--- config.mk ---
export PLATFORM = ihp-sg13g2
export DESIGN_NAME = mult_arbiter
export DESIGN_NICKNAME = d
export VERILOG_FILES = /design/src/rtl/mult_arbiter.sv
export SDC_FILE = /design/constraint.sdc
export NUM_CORES = 1
export LEC_CHECK = 0
export ABC_AREA = 1
export CORE_ASPECT_RATIO = 0.8
export CORE_MARGIN = 20
export CORE_UTILIZATION = 26
export DETAILED_ROUTE_END_ITERATION = 10
export DONT_BUFFER_PORTS = 1
export GPL_ROUTABILITY_DRIVEN = 0
export PLACE_DENSITY = 0.39
export SKIP_CTS_REPAIR_TIMING = 1
export SYNTH_ARGS = -nofsm -noshare
export SYNTH_HDL_FRONTEND = slang
export SYNTH_SLANG_ARGS = --single-unit
--- constraint.sdc ---
create_clock -name clk -period 3.1 [get_ports clk]
set_input_delay 0.62 -clock clk [delete_from_list [all_inputs] [get_ports clk]]
set_output_delay 0.62 -clock clk [all_outputs]
set_load 0.02 [all_outputs]
--- src/rtl/mult_arbiter.sv ---
// ============================================================================
// mult_arbiter: round-robin share of one iterative multiplier between two
// requesters, with a one-entry operand/product cache.   Rev 1.0
// ============================================================================
`default_nettype none

module mult_arbiter #(
  parameter int width        = 32,
  parameter int DRAIN_CYCLES = 2*width+2,
  parameter bit CACHE_EN     = 1'b1
) (
  input  logic               clk,
  input  logic               rst,
  input  logic               req0Valid,
  input  logic               req1Valid,
  output logic               req0Ready,
  output logic               req1Ready,
  input  logic [width-1:0]   req0Src1,
  input  logic [width-1:0]   req0Src2,
  input  logic [width-1:0]   req1Src1,
  input  logic [width-1:0]   req1Src2,
  input  logic               req0Signed,
  input  logic               req1Signed,
  input  logic               req0High,
  input  logic               req1High,
  output logic               rsp0Valid,
  output logic               rsp1Valid,
  input  logic               rsp0Ready,
  input  logic               rsp1Ready,
  output logic [width-1:0]   rsp0Data,
  output logic [width-1:0]   rsp1Data,
  output logic               multBegin,
  output logic               isSigned,
  output logic [width-1:0]   multSrc1,
  output logic [width-1:0]   multSrc2,
  input  logic               multStall,
  input  logic [2*width-1:0] multOut
);

  localparam int CW = $clog2(DRAIN_CYCLES+1);
  localparam logic [CW-1:0] DRAIN_LAST = CW'(DRAIN_CYCLES-1);

  typedef enum logic [2:0] {
    S_FLUSH = 3'd0,
    S_IDLE  = 3'd1,
    S_ISSUE = 3'd2,
    S_WAIT  = 3'd3,
    S_RESP  = 3'd4
  } state_t;

  state_t             state, state_nxt;
  logic [CW-1:0]      drain_cnt;
  logic               rr_prio;
  logic               gnt_id;
  logic               high_q;
  logic [2*width-1:0] prod;
  logic               cache_vld;
  logic               cache_sgn;
  logic [width-1:0]   cache_src1;
  logic [width-1:0]   cache_src2;
  logic [2*width-1:0] cache_prod;

  logic               sel;
  logic               acc_valid;
  logic [width-1:0]   sel_src1;
  logic [width-1:0]   sel_src2;
  logic               sel_sgn;
  logic               sel_high;
  logic               cache_hit;
  logic               accept;
  logic [width-1:0]   rsp_half;

  // When both are valid the favoured one wins; otherwise whichever is valid.
  assign sel       = (req0Valid && req1Valid) ? rr_prio : !req0Valid;
  assign acc_valid = sel ? req1Valid  : req0Valid;
  assign sel_src1  = sel ? req1Src1   : req0Src1;
  assign sel_src2  = sel ? req1Src2   : req0Src2;
  assign sel_sgn   = sel ? req1Signed : req0Signed;
  assign sel_high  = sel ? req1High   : req0High;
  assign accept    = (state == S_IDLE) && acc_valid;

  if (CACHE_EN) begin : g_cache
    assign cache_hit = cache_vld && (cache_src1 == sel_src1) &&
                       (cache_src2 == sel_src2) && (cache_sgn == sel_sgn);
  end else begin : g_no_cache
    assign cache_hit = 1'b0;
  end

  always_ff @(posedge clk) begin
    if (rst) state <= S_FLUSH;
    else     state <= state_nxt;
  end

  always_comb begin
    state_nxt = state;
    req0Ready = 1'b0;
    req1Ready = 1'b0;
    multBegin = 1'b0;
    rsp0Valid = 1'b0;
    rsp1Valid = 1'b0;
    case (state)
      S_FLUSH: if (drain_cnt == DRAIN_LAST) state_nxt = S_IDLE;
      S_IDLE: begin
        if (acc_valid) begin
          req0Ready = !sel;
          req1Ready = sel;
          state_nxt = cache_hit ? S_RESP : S_ISSUE;
        end
      end
      S_ISSUE: begin
        multBegin = 1'b1;
        state_nxt = S_WAIT;
      end
      S_WAIT: if (!multStall) state_nxt = S_RESP;
      S_RESP: begin
        rsp0Valid = !gnt_id;
        rsp1Valid = gnt_id;
        if (gnt_id ? rsp1Ready : rsp0Ready) state_nxt = S_IDLE;
      end
      default: state_nxt = S_FLUSH;
    endcase
  end

  assign rsp_half = high_q ? prod[2*width-1:width] : prod[width-1:0];
  assign rsp0Data = rsp0Valid ? rsp_half : '0;
  assign rsp1Data = rsp1Valid ? rsp_half : '0;

  always_ff @(posedge clk) begin
    if (rst) begin
      drain_cnt  <= '0;
      rr_prio    <= 1'b0;
      gnt_id     <= 1'b0;
      high_q     <= 1'b0;
      prod       <= '0;
      isSigned   <= 1'b0;
      multSrc1   <= '0;
      multSrc2   <= '0;
      cache_vld  <= 1'b0;
      cache_sgn  <= 1'b0;
      cache_src1 <= '0;
      cache_src2 <= '0;
      cache_prod <= '0;
    end else begin
      if (state == S_FLUSH && drain_cnt != DRAIN_LAST) drain_cnt <= drain_cnt + CW'(1);
      if (accept) begin
        multSrc1 <= sel_src1;
        multSrc2 <= sel_src2;
        isSigned <= sel_sgn;
        high_q   <= sel_high;
        gnt_id   <= sel;
        rr_prio  <= !sel;
        if (cache_hit) prod <= cache_prod;
      end
      // Operands stay latched in multSrc*, so they double as the cache tag.
      if (state == S_WAIT && !multStall) begin
        prod       <= multOut;
        cache_prod <= multOut;
        cache_src1 <= multSrc1;
        cache_src2 <= multSrc2;
        cache_sgn  <= isSigned;
        cache_vld  <= 1'b1;
      end
    end
  end

endmodule

`default_nettype wire

# After elaboration in Yosys (flattened, before gate mapping)
# Cells that the tools add are included.
[totals]
ff_bits = 272
latch_bits = 0
mem_bits_rw = 0
rom_bits = 0
mem_count = 0
[classes]
add_sub_neg = 1
n_mul = 0
div = 0
magnitude_cmp = 0
eq_ne = 13
shift = 0
mux = 26
bitwise = 0
n_reduce_logical = 16
[ops]
columns = ["op", "n"]
rows = [
  ["two-way mux 64 bit", 3],
  ["two-way mux 32 bit", 5],
  ["equality test 32 bit", 2],
  ["two-way mux 3 bit", 5],
  ["case mux 3 bit (5 select lines)", 1],
  ["two-way mux 1 bit", 12],
  ["inequality test 2 bit (second input constant)", 4],
  ["adder 7 x 1 -> 7 bit (second input constant)", 1],
  ["equality test 7 bit (second input constant)", 1],
  ["logical AND 1 bit", 7],
  ["inequality test 7 bit (second input constant)", 1],
  ["equality test 3 x 2 -> 1 bit (second input constant)", 2],
  ["logical NOT 1 bit", 4],
  ["AND reduction 4 bit", 1],
  ["nonzero test 2 bit", 2],
  ["equality test 3 x 1 -> 1 bit (second input constant)", 1],
  ["equality test 3 bit (second input constant)", 1],
  ["logical NOT 3 bit", 1],
  ["AND reduction 2 bit", 1],
  ["equality test 1 bit", 1],
]

# Longest topological paths before layout
# Gate-level depths: netlist (run 1).
[logic_depth]
depth_word = 10
mapped_depth = 21
ltp_nobuf = 16

# Worst setup path before layout (run 1)
# No wires, ideal clock.
[synth_timing]
path_kind = "input -> register"
startpoint = "input port req1Valid"
endpoint = "register prod[14]"
setup_time_ns = 0.118
t_arrival_ns = 1.975
t_required_ns = 2.982
slack_ns = 1.006
path_stages = 19
path_buffers = 6
cell_sequence = "nand2_2 -> buf_8 -> nand2_2 -> buf_16 -> buf_16 -> buf_16 -> nand2b_2 -> nand3_1 -> nand2_1 -> nand3_1 -> nor2_2 -> nand2_2 -> nor2_2 -> nand3_1 -> nand2_2 -> buf_16 -> buf_16 -> nand3_1 -> nor2b_2"
[synth_via]
elab_chain_cells = 9
[synth_rtl]
columns = ["item", "line_no", "rtl"]
rows = [
  ["from (decl)", "15", "input logic req1Valid,"],
  ["logical AND 1 bit", "74", "assign sel = (req0Valid && req1Valid) ? rr_prio : !req0Valid;"],
  ["two-way mux 1 bit", "74", ""],
  ["two-way mux 32 bit", "76", "assign sel_src1 = sel ? req1Src1 : req0Src1;"],
  ["equality test 32 bit", "83", "assign cache_hit = cache_vld && (cache_src1 == sel_src1) &&"],
  ["logical AND 1 bit (2 in series)", "83", ""],
  ["logical AND 1 bit", "84", "(cache_src2 == sel_src2) && (cache_sgn == sel_sgn);"],
  ["nonzero test 2 bit (no source line)", "n/a", ""],
  ["AND reduction 2 bit (no source line) *", "n/a", ""],
  ["to (signal assigned)", "152", "if (cache_hit) prod <= cache_prod;"],
  ["to (signal assigned)", "156", "prod <= multOut;"],
  ["to (decl)", "56", "logic [2*width-1:0] prod;"],
]
# Mark *: on every way between the ends. The rest lies on a longest branch, timed or not.
# A chain may end at the register's enable or synchronous reset.

# Final worst setup path (run 1)
[layout_timing]
startpoint = "register state[1]"
endpoint = "output port rsp0Data[2]"
[layout_via]
elab_chain_cells = 3
[layout_rtl]
columns = ["item", "line_no", "rtl"]
rows = [
  ["from (decl)", "51", "state_t state, state_nxt;"],
  ["from (signal assigned)", "91", "else state <= state_nxt;"],
  ["equality test 3 bit", "101", "case (state)"],
  ["two-way mux 1 bit", "101", ""],
  ["net rsp0Valid", "26", "output logic rsp0Valid,"],
  ["two-way mux 32 bit", "125", "assign rsp0Data = rsp0Valid ? rsp_half : '0;"],
  ["to (decl)", "30", "output logic [width-1:0] rsp0Data,"],
]
# The timed path passes the listed nets, and every way through them passes these cells.

==> summary.md, run 1 <==
| Metric | Value |
|---|---|
| Starting density of the core | `0.2653` |
| Crit-path cells | `nor2_1 -> inv_2 -> nor3_1 -> inv_1 -> buf_1 -> buf_1 -> nor2_1` |
| Synthesized area per cell | `14.41 µm²` |
| Max cap viols | `0` |
| Minimum clock period | `2.651 ns` |
| DRT Pass-1 Iters | `4` |
| Via count | `13600` |
| Vias per Instance | `roughly 5.6` |
| Critical Path Max Stage Delay | `between 0.4 and 0.5 ns` |
| Hold_sp | `drain_cnt[0]` |
| Hold path depth | `2` |
| YS warnings | `1` |
| Std cell rows | `78` |
| Util after Layout | `0.3014` |
| Post-synthesis compound-gate area fraction | `0.1160` |
| N_taps | `0` |
| Fin area | `33360 µm²` |
| R2r startpoint | `rr_prio` |
| Simple-gate share of the synthesized area | `0.3207` |
| Total negative setup slack | `0 ns` |
| Post-synthesis mux area share | `0` |
| Clock transition at the registers of the reported paths | `0.03 ns` |
| Pre-CTS WS | `0.1086 ns` |
| CTS Root Cell | `buf_16` |
| Total I/O pin count | `337` |
| Clock latency on the worst-skew pair | `0.28 ns` |
| Distinct cells, synth | `29` |
| Cell accounting for the most synthesized area | `dfrbpq_1` |
| Share of cells above drive strength 1 | `0.1277` |
| Crit path arrival time | `2.03 ns` |
| Cells after Synth | `2038` |
| Wire per inst | `34.58 µm` |
| Setup ws final | `0.4485 ns` |
| Max Slew Vio Count | `0` |
| Leak | `slightly below 5000 nW` |
| Nets | `2627` |
| WP data required | `2.48 ns` |
| Tightest Pin Transition | `0.5935 ns` |
| Slew headroom | `0.7633` |
| WL final | `approximately 84000 µm` |
| Largest net degree at the start of global routing | `78` |
| Antenna viol nets, final | `0` |
| Die Width | `~420 µm` |
| Final HPWL DP | `70070 µm` |
| Worst Reg2Reg Path Length in Cells | `19` |
| Final hold vios | `0` |
| Worst Path Class, Setup | `register to output port` |
| Max-fanout violation count | `0` |
| H-tree depth | `3` |
| Yosys reg bits | `272` |
| Post-synth top area share | `0.4538` |
| Unrepaired setup endpoints after global routing | `false` |
| Worst R2R Setup Slack | `0.65 ns` |
| Initial antenna violation count | `0` |
| P per Cell Area | `332.5 nW/µm²` |
| Setup violators final | `0` |
| Fin Clk Skew | `0.01090 ns` |
| Hold Crit Class | `register to register` |
| Fmax | `approximately 380 MHz` |
| Hold Crit Endpoint | `drain_cnt[0]` |
| Critical path launch point type | `register` |
| Worst vdd ir | `5552 µV` |
| Die area | `141600 µm²` |
| Area growth syn-to-layout | `13.59%` |
| Remaining global-route overflow | `0` |
| Filler cells | `7563` |
| Port buffer count | `0` |
| Num Clock Sinks | `272` |
| Most common cell in the synthesized netlist | `dfrbpq_1` |
| Ys flop type | `dfrbpq_1` |
| ANT cells | `0` |
| Main combinational cell family by area after synthesis | `simple AND/OR/NAND/NOR gates` |
| CTS max path bufs | `3` |
| First-pass GRT wire length | `117000 µm` |
| Status | `complete, no violations` |
| Post-synth top cells | `272 x dfrbpq_1, 232 x nand2_1, 231 x o21ai_1, 229 x nand3_1, 204 x nor2_1` |
| Inserted Clock Buffers | `43` |
| Xor/xnor share of the synthesized area | `0.008403` |
| Tcrit/Tclk final | `0.8553` |
| Number of global-route vias before repair | `14030` |
| CP endpoint kind | `output port` |
| Hold Slack | `0.2856 ns` |
| Largest fanout on the critical path | `8` |
| Initial DRC count | `607` |
| Core area | `110700 µm²` |
| Slowest cell on crit path | `nor3_1` |
| Chip height | `340.6 µm` |
| Placed Area | `between 30000 and 40000 µm²` |
| Synthesized area | `a little under 30000 µm²` |
| Sequential area share after synthesis | `0.4538` |
| Synth area leaders | `dfrbpq_1 45%, o21ai_1 7.1%, nand3_1 7.1%` |
| Global-route usage over all layers | `0.07583` |
| CTS tree | `done` |
| Worst flop-to-flop path endpoint | `prod[58]` |
| DRC | `0` |
where the power goes:
group          internal [mW]  switching (mW)  total, mW
clock                   2.30            1.20       3.51
combinational          0.623            1.17       1.79
sequential              5.39           0.403       5.79
total                   8.31            2.78       11.1
critical path, delay by kind of cell, from the launching register on:
| kind | cells | cell delay [ns] |
|---|---|---|
| buf+inv | 4 | 0.81 |
| simple gates | 3 | 0.72 |
| flops | 1 | 0.22 |
logic make-up (layout without fill, tap and decap cells):
logic type | Yosys count | after routing
AND/OR/NAND/NOR | 1048 | 1048
flip-flops | 272 | 272
XOR/XNOR | 17 | 17
AO/OA/AOI/OAI | 374 | 374
other | 1 | 272
buffers and inverters | 326 | 445
routing by layer:
| metal | routed length [µm] | up-vias | global-route usage |
|---|---|---|---|
| Metal1 | - | 7265 | - |
| Metal3 | 35580 | 152 | 0.1197 |
| Metal2 | 47360 | 6180 | 0.1902 |
| Metal4 | 1011 | 0 | 0 |
| Metal5 | 0 | - | 0 |
stage by stage:
stage / power (mW) / std cells
2_1_floorplan: 7.089 / 2309
3_3_place_gp: 7.650 / 2379
3_5_place_dp: 7.666 / 2379
4_1_cts: 11.20 / 2428
5_1_grt: 11.59 / 2428
6_report: 11.09 / 2428
layout by cell type (no fill, tap or decap), types with 116 or more instances in the layout:
master    netlist  final
nand2_2       116    116
a21oi_1       140    140
dfrbpq_1      272    272
o21ai_1       231    231
inv_1         179    179
buf_1          84    178
nor2_1        204    204
tiehi           1    272
nand3_1       229    229
nand2_1       232    232
sequential cells by signal, indices dropped and copies added, names as in the netlist:
register    count
state           3
cache_src1     32
cache_src2     32
high_q          1
prod           64
isSigned        1
cache_sgn       1
rr_prio         1
cache_vld       1
cache_prod     64
drain_cnt       7
gnt_id          1
multSrc2       32
multSrc1       32
how the worst max path moves through the flow:
stage,startpoint,endpoint,cells after the start
after floorplan,req1Valid,prod[14],19
after global placement,req1Valid,prod[42],19
after detailed placement,req1Valid,prod[24],19
after CTS,state[1],rsp0Data[5],7
after global routing,state[1],rsp0Data[9],7
final,state[1],rsp0Data[2],7
layout make-up:
class / count / area, µm² / share of cell area
flip-flops and latches: 272 / 13330 / 0.3995
multi-input cells: 1439 / 13070 / 0.3918
clock buffers: 49 / 2223 / 0.06663
tie cells: 272 / 1974 / 0.05918
repair buffers: 215 / 1773 / 0.05314
inverters: 181 / 992.5 / 0.02975
Power figures use the tool's default switching activity.
==> inputs of run 2 (changes only) <==
--- a/config.mk
+++ b/config.mk
@@ -13,6 +13,7 @@
 export DONT_BUFFER_PORTS = 1
 export GPL_ROUTABILITY_DRIVEN = 0
 export PLACE_DENSITY = 0.39
+export REMOVE_ABC_BUFFERS = 1
 export SKIP_CTS_REPAIR_TIMING = 1
 export SYNTH_ARGS = -nofsm -noshare
 export SYNTH_HDL_FRONTEND = slang
==> run 2 against run 1 <==
  * Sequential power is essentially flat
  * Cell count down 0.33%
  * Clock-buffer cell count is the same
  * Highest routed layer unchanged
  * Register-to-register slack got worse by 0.08 ns
==> summary.md, run 2 (synthesis results as in run 1) <==
| Metric | Value |
|---|---|
| Busiest grt layer | `Metal2` |
| Global-route usage over all layers | `0.07160` |
| Design Power | `11.00 mW` |
| Grt Metal4 use | `0` |
| Sequential cell area | `13330 µm²` |
| DRT Pass-1 Iters | `5` |
| Antenna viol nets, final | `0` |
| Final HPWL DP | `64670 µm` |
| Max-fanout violation count | `0` |
| Multi-input gate area | `approximately 13000 µm²` |
| Final hold vios | `0` |
| Max Slew Vio Count | `0` |
| Hold Slack | `~0.29 ns` |
| Hold Crit Class | `register to register` |
| Leak | `4969 nW` |
| Die area | `around 140000 µm²` |
| WL final | `78910 µm` |
| Filler cells | `roughly 7500` |
| Largest net degree at the start of global routing | `approximately 80` |
| Clock latency on the worst-skew pair | `0.28 ns` |
| Nets | `2619` |
| Metal3 wire length | `33880 µm` |
| Via count | `between 10000 and 15000` |
| Routed length on Metal4 | `623 µm` |
| Setup violators final | `0` |
| Std cell rows | `78` |
| Worst vdd ir | `10060 µV` |
| CTS Root Cell | `buf_16` |
| Chip height | `340.6 µm` |
| Metal2 WL | `~44000 µm` |
| ANT cells | `0` |
| Status | `complete, no violations` |
| Tightest Pin Transition | `0.5143 ns` |
| Metal3 Resource Use GR | `0.1155` |
| Clock transition at the registers of the reported paths | `~0.03 ns` |
| Remaining global-route overflow | `0` |
| Num Clock Sinks | `between 200 and 300` |
| Initial DRC count | `520` |
| Worst Path Class, Setup | `input port to register` |
| Core area | `110700 µm²` |
| Crit path arrival time | `2.82 ns` |
| Fmax | `374.5 MHz` |
| WP data required | `3.25 ns` |
| Inserted Clock Buffers | `43` |
| Slew headroom | `0.7949` |
| Vias per Instance | `around 5.6` |
| P per Cell Area | `330.0 nW/µm²` |
| Wire per inst | `32.61 µm` |
| H-tree depth | `3` |
| Commonest cells after routing, fill and taps aside | `272 x dfrbpq_1, 272 x tiehi, 232 x nand2_1` |
| Die Width | `415.7 µm` |
| Fin Clk Skew | `0.006264 ns` |
| Share of cells above drive strength 1 | `0.1298` |
| CP endpoint kind | `register` |
| First-pass GRT wire length | `about 110000 µm` |
| Largest fanout on the critical path | `8` |
| Max cap viols | `0` |
| Area growth syn-to-layout | `13.48%` |
| Unrepaired setup endpoints after global routing | `false` |
| CTS tree | `done` |
| CTS max path bufs | `3` |
| Starting density of the core | `0.2653` |
| Initial antenna violation count | `0` |
| Port buffer count | `0` |
| N_taps | `0` |
| Metal2 Resource Use GR | `0.1765` |
| Critical path launch point type | `input port` |
| Total I/O pin count | `approximately 340` |
| Worst R2R Setup Slack | `approximately 0.57 ns` |
| Minimum clock period | `2.670 ns` |
| Top Registers | `cache_prod (64), prod (64)` |
| Tcrit/Tclk final | `0.8614` |
| DRC | `0` |
| Number of global-route vias before repair | `14030` |
[run 2: path summary, 6_finish.rpt]
kind           startpoint            to  depth (start not counted)
min reg2reg  drain_cnt[0]  drain_cnt[0]                          2
min          drain_cnt[0]  drain_cnt[0]                          2
max reg2reg       rr_prio      prod[12]                         20
max             req1Valid      prod[12]                         20
[run 2: per-layer routing]
layer,vias to the layer above,part of all wire
Metal1,7236,-
Metal2,6142,0.56
Metal4,0,0.0079
Metal3,120,0.43
Metal5,-,0
[run 2: area by class of cell]
type                    instances  share of cell area
clock buffers                  49             0.06670
repair buffers                207             0.05222
inverters                     181             0.02978
multi-input cells            1439              0.3922
flip-flops and latches        272              0.3999
tie cells                     272             0.05924
[run 2: metrics by stage]
| stage | setup slack (ns) | setup TNS [ns] | util | instance area [µm²] | instances |
|---|---|---|---|---|---|
| 2_1_floorplan | -4.806 | -915.94 | - | 29360 | 2164 |
| 3_3_place_gp | -0.07187 | -0.9473 | 0.2810 | 31100 | 2371 |
| 3_5_place_dp | -0.05680 | -0.6984 | 0.2810 | 31100 | 2371 |
| 4_1_cts | 0.2862 | 0 | 0.3011 | 33320 | 2420 |
| 5_1_grt | 0.06683 | 0 | 0.3011 | 33320 | 2420 |
| 6_report | 0.4296 | 0 | 0.3011 | 33320 | 2420 |
[run 2: where the power goes]
part | internal (mW) | switching, mW
combinational | 0.613 | 1.10
clock | 2.30 | 1.19
sequential | 5.39 | 0.404
[run 2: worst max-delay path: stages]
cell and delay [ns]:
nand2_2 0.05, nand2_2 0.24, buf_8 0.16, buf_4 0.11, nand2_1 0.05, nand2_1 0.09
nand2_1 0.05, nand2_1 0.07, nor2_1 0.10, nand2_1 0.07, nor2_1 0.27, nand3_1 0.15
nor2b_1 0.09, nand3_1 0.16, buf_8 0.14, buf_4 0.10, buf_2 0.12, nand3_1 0.06
nand2_2 0.06, nor2b_2 0.05
==> inputs of run 3 (changes only) <==
--- a/config.mk
+++ b/config.mk
@@ -7,7 +7,7 @@
 export LEC_CHECK = 0
 export ABC_AREA = 1
 export CORE_ASPECT_RATIO = 0.8
-export CORE_MARGIN = 20
+export CORE_MARGIN = 22
 export CORE_UTILIZATION = 26
 export DETAILED_ROUTE_END_ITERATION = 10
 export DONT_BUFFER_PORTS = 1
==> run 3 against run 2 <==
  * Critical path depth is the same
  * Cell count is the same
  * Setup slack gained 0.056 ns
  * Die area rose by 2.1%
  * Flip-flop and latch count did not move
  * Critical endpoint is now prod[4]
  * Global-route usage down 0.069 points
  * Register-to-register slack is essentially flat
  * Sequential power hardly changed
==> summary.md, run 3 (synthesis results as in run 1) <==
| Metric | Value |
|---|---|
| Placed insts | `about 2400` |
| P per Cell Area | `331.3 nW/µm²` |
| Top Metal Used | `Metal4` |
| Leak | `just over 5000 nW` |
| Inserted Clock Buffers | `43` |
| Fin Clk Skew | `0.009146 ns` |
| Design Power | `11.04 mW` |
| Crit. path cell count | `20` |
| Metal2 WL | `45300 µm` |
| Port buffer count | `0` |
| Starting density of the core | `0.2620` |
| Crit path arrival time | `~2.8 ns` |
| Share of cells above drive strength 1 | `0.1273` |
| Tightest Pin Transition | `0.6029 ns` |
| Max-fanout violation count | `0` |
| Hold path depth | `2` |
| Hold Crit Class | `register to register` |
| Slew headroom | `0.7595` |
| Max cap viols | `0` |
| Vias per Instance | `roughly 5.6` |
| Core area | `112100 µm²` |
| Fin area | `~33000 µm²` |
| Clock transition at the registers of the reported paths | `0.03 ns` |
| Routed length on Metal4 | `1017 µm` |
| Via count | `between 10000 and 15000` |
| H-tree depth | `3` |
| Fmax | `382.5 MHz` |
| DRC | `0` |
| Final hold vios | `0` |
| Tcrit/Tclk final | `0.8435` |
| Metal3 wire length | `33620 µm` |
| N_taps | `0` |
| ANT cells | `0` |
| Commonest cells after routing, fill and taps aside | `272 x dfrbpq_1, 272 x tiehi, 232 x nand2_1` |
| Worst path top cell family by delay | `simple AND/OR/NAND/NOR gates` |
| Antenna viol nets, final | `0` |
| CTS max path bufs | `3` |
| Max Slew Vio Count | `0` |
| CTS Root Cell | `buf_16` |
| Final Non-Filler Cells | `2420` |
| Initial DRC count | `between 500 and 600` |
| Final HPWL DP | `65780 µm` |
| Nets | `2619` |
| Global-route usage over all layers | `0.07091` |
| CP endpoint kind | `register` |
| Placed Area | `roughly 31000 µm²` |
| Largest net degree at the start of global routing | `78` |
| Crit-path cells | `nand2_2 -> nand2_2 -> buf_4 -> buf_1 -> buf_1 -> nand2_2 -> nand2_1 -> nor2_1 -> nor2_1 -> nand2_1 -> nor3_1 -> nand2_1 -> nor2b_1 -> nand3_1 -> buf_1 -> nand2_2 -> buf_8 -> buf_1 -> nand3_1 -> nor2b_2` |
| Worst Reg2Reg Path Length in Cells | `20` |
| Initial antenna violation count | `0` |
| Top Registers | `cache_prod (64), prod (64)` |
| Setup violators final | `0` |
| Die Width | `approximately 420 µm` |
| First-pass GRT wire length | `113500 µm` |
| Wire per inst | `33.03 µm` |
| WL final | `between 70000 and 80000 µm` |
| WP data required | `3.26 ns` |
| Status | `complete, no violations` |
| Clock latency on the worst-skew pair | `approximately 0.28 ns` |
| Num Clock Sinks | `272` |
| DRT Pass-1 Iters | `4` |
| Critical path launch point type | `input port` |
| Minimum clock period | `2.615 ns` |
| Number of global-route vias before repair | `14170` |
| Slowest cell on crit path | `buf_1` |
| Largest fanout on the critical path | `8` |
| Chip height | `344.6 µm` |
| Worst Path Class, Setup | `input port to register` |
| Worst vdd ir | `7821 µV` |
| Unrepaired setup endpoints after global routing | `false` |
| Die area | `~140000 µm²` |
| Std cell rows | `79` |
| Area growth syn-to-layout | `13.47%` |
| Util after Layout | `0.2973` |
| Total I/O pin count | `337` |
| CTS tree | `done` |
| Remaining global-route overflow | `0` |
| Critical Path Max Stage Delay | `0.21 ns` |
| Buf+Inv Stages, Crit Path | `6` |
-- run 3: cell types whose count changed in the layout (fill, tap and decap cells not counted) --
cell | previous run | this run
buf_2 | 26 | 17
buf_1 | 166 | 172
buf_4 | 6 | 10
buf_8 | 9 | 8
-- run 3: layout make-up --
| cell class | instances | area (µm²) |
|---|---|---|
| fillers | 7688 | 78770 |
| flip-flops and latches | 272 | 13330 |
| multi-input cells | 1439 | 13070 |
| clock buffers | 49 | 2223 |
| tie cells | 272 | 1974 |
| repair buffers | 207 | 1736 |
| inverters | 181 | 992.5 |
-- run 3: path summary, 6_finish.rpt --
| path | end | startpoint | slack, ns |
|---|---|---|---|
| setup / recovery | prod[4] | req1Valid | 0.49 |
| hold reg to reg | drain_cnt[0] | drain_cnt[0] | 0.29 |
| setup reg to reg | prod[4] | rr_prio | 0.58 |
| hold / removal | drain_cnt[0] | drain_cnt[0] | 0.29 |
-- run 3: stage by stage --
step / setup slack [ns] / hold WS, ns / setup TNS (ns)
global placement: 0.1218 / 0.2758 / 0
finish: 0.4853 / 0.2900 / 0
floorplan: -4.806 / 0.2641 / -915.94
global route: 0.2127 / 0.3145 / 0
detailed placement: 0.09365 / 0.2850 / 0
CTS: 0.4389 / 0.2925 / 0
-- run 3: routing by layer --
layer,up-vias,global-route usage
Metal3,133,0.1110
Metal4,0,0
Metal5,-,0
Metal1,7253,-
Metal2,6216,0.1800
-- run 3: worst reg2reg max path, stage by stage, from the launching register on --
cell	delay [ns]
dfrbpq_1	0.21
nand2_2	0.11
nand2_2	0.07
buf_4	0.12
buf_1	0.10
buf_1	0.21
nand2_2	0.08
nand2_1	0.09
nor2_1	0.06
nor2_1	0.07
nand2_1	0.06
nor3_1	0.09
nand2_1	0.13
nor2b_1	0.13
nand3_1	0.12
buf_1	0.14
nand2_2	0.10
buf_8	0.10
buf_1	0.16
nand3_1	0.14
nor2b_2	0.11
-- run 3: where the power goes --
part           switching [mW]  internal (mW)
combinational            1.11          0.624
sequential              0.410           5.39
clock                    1.20           2.30
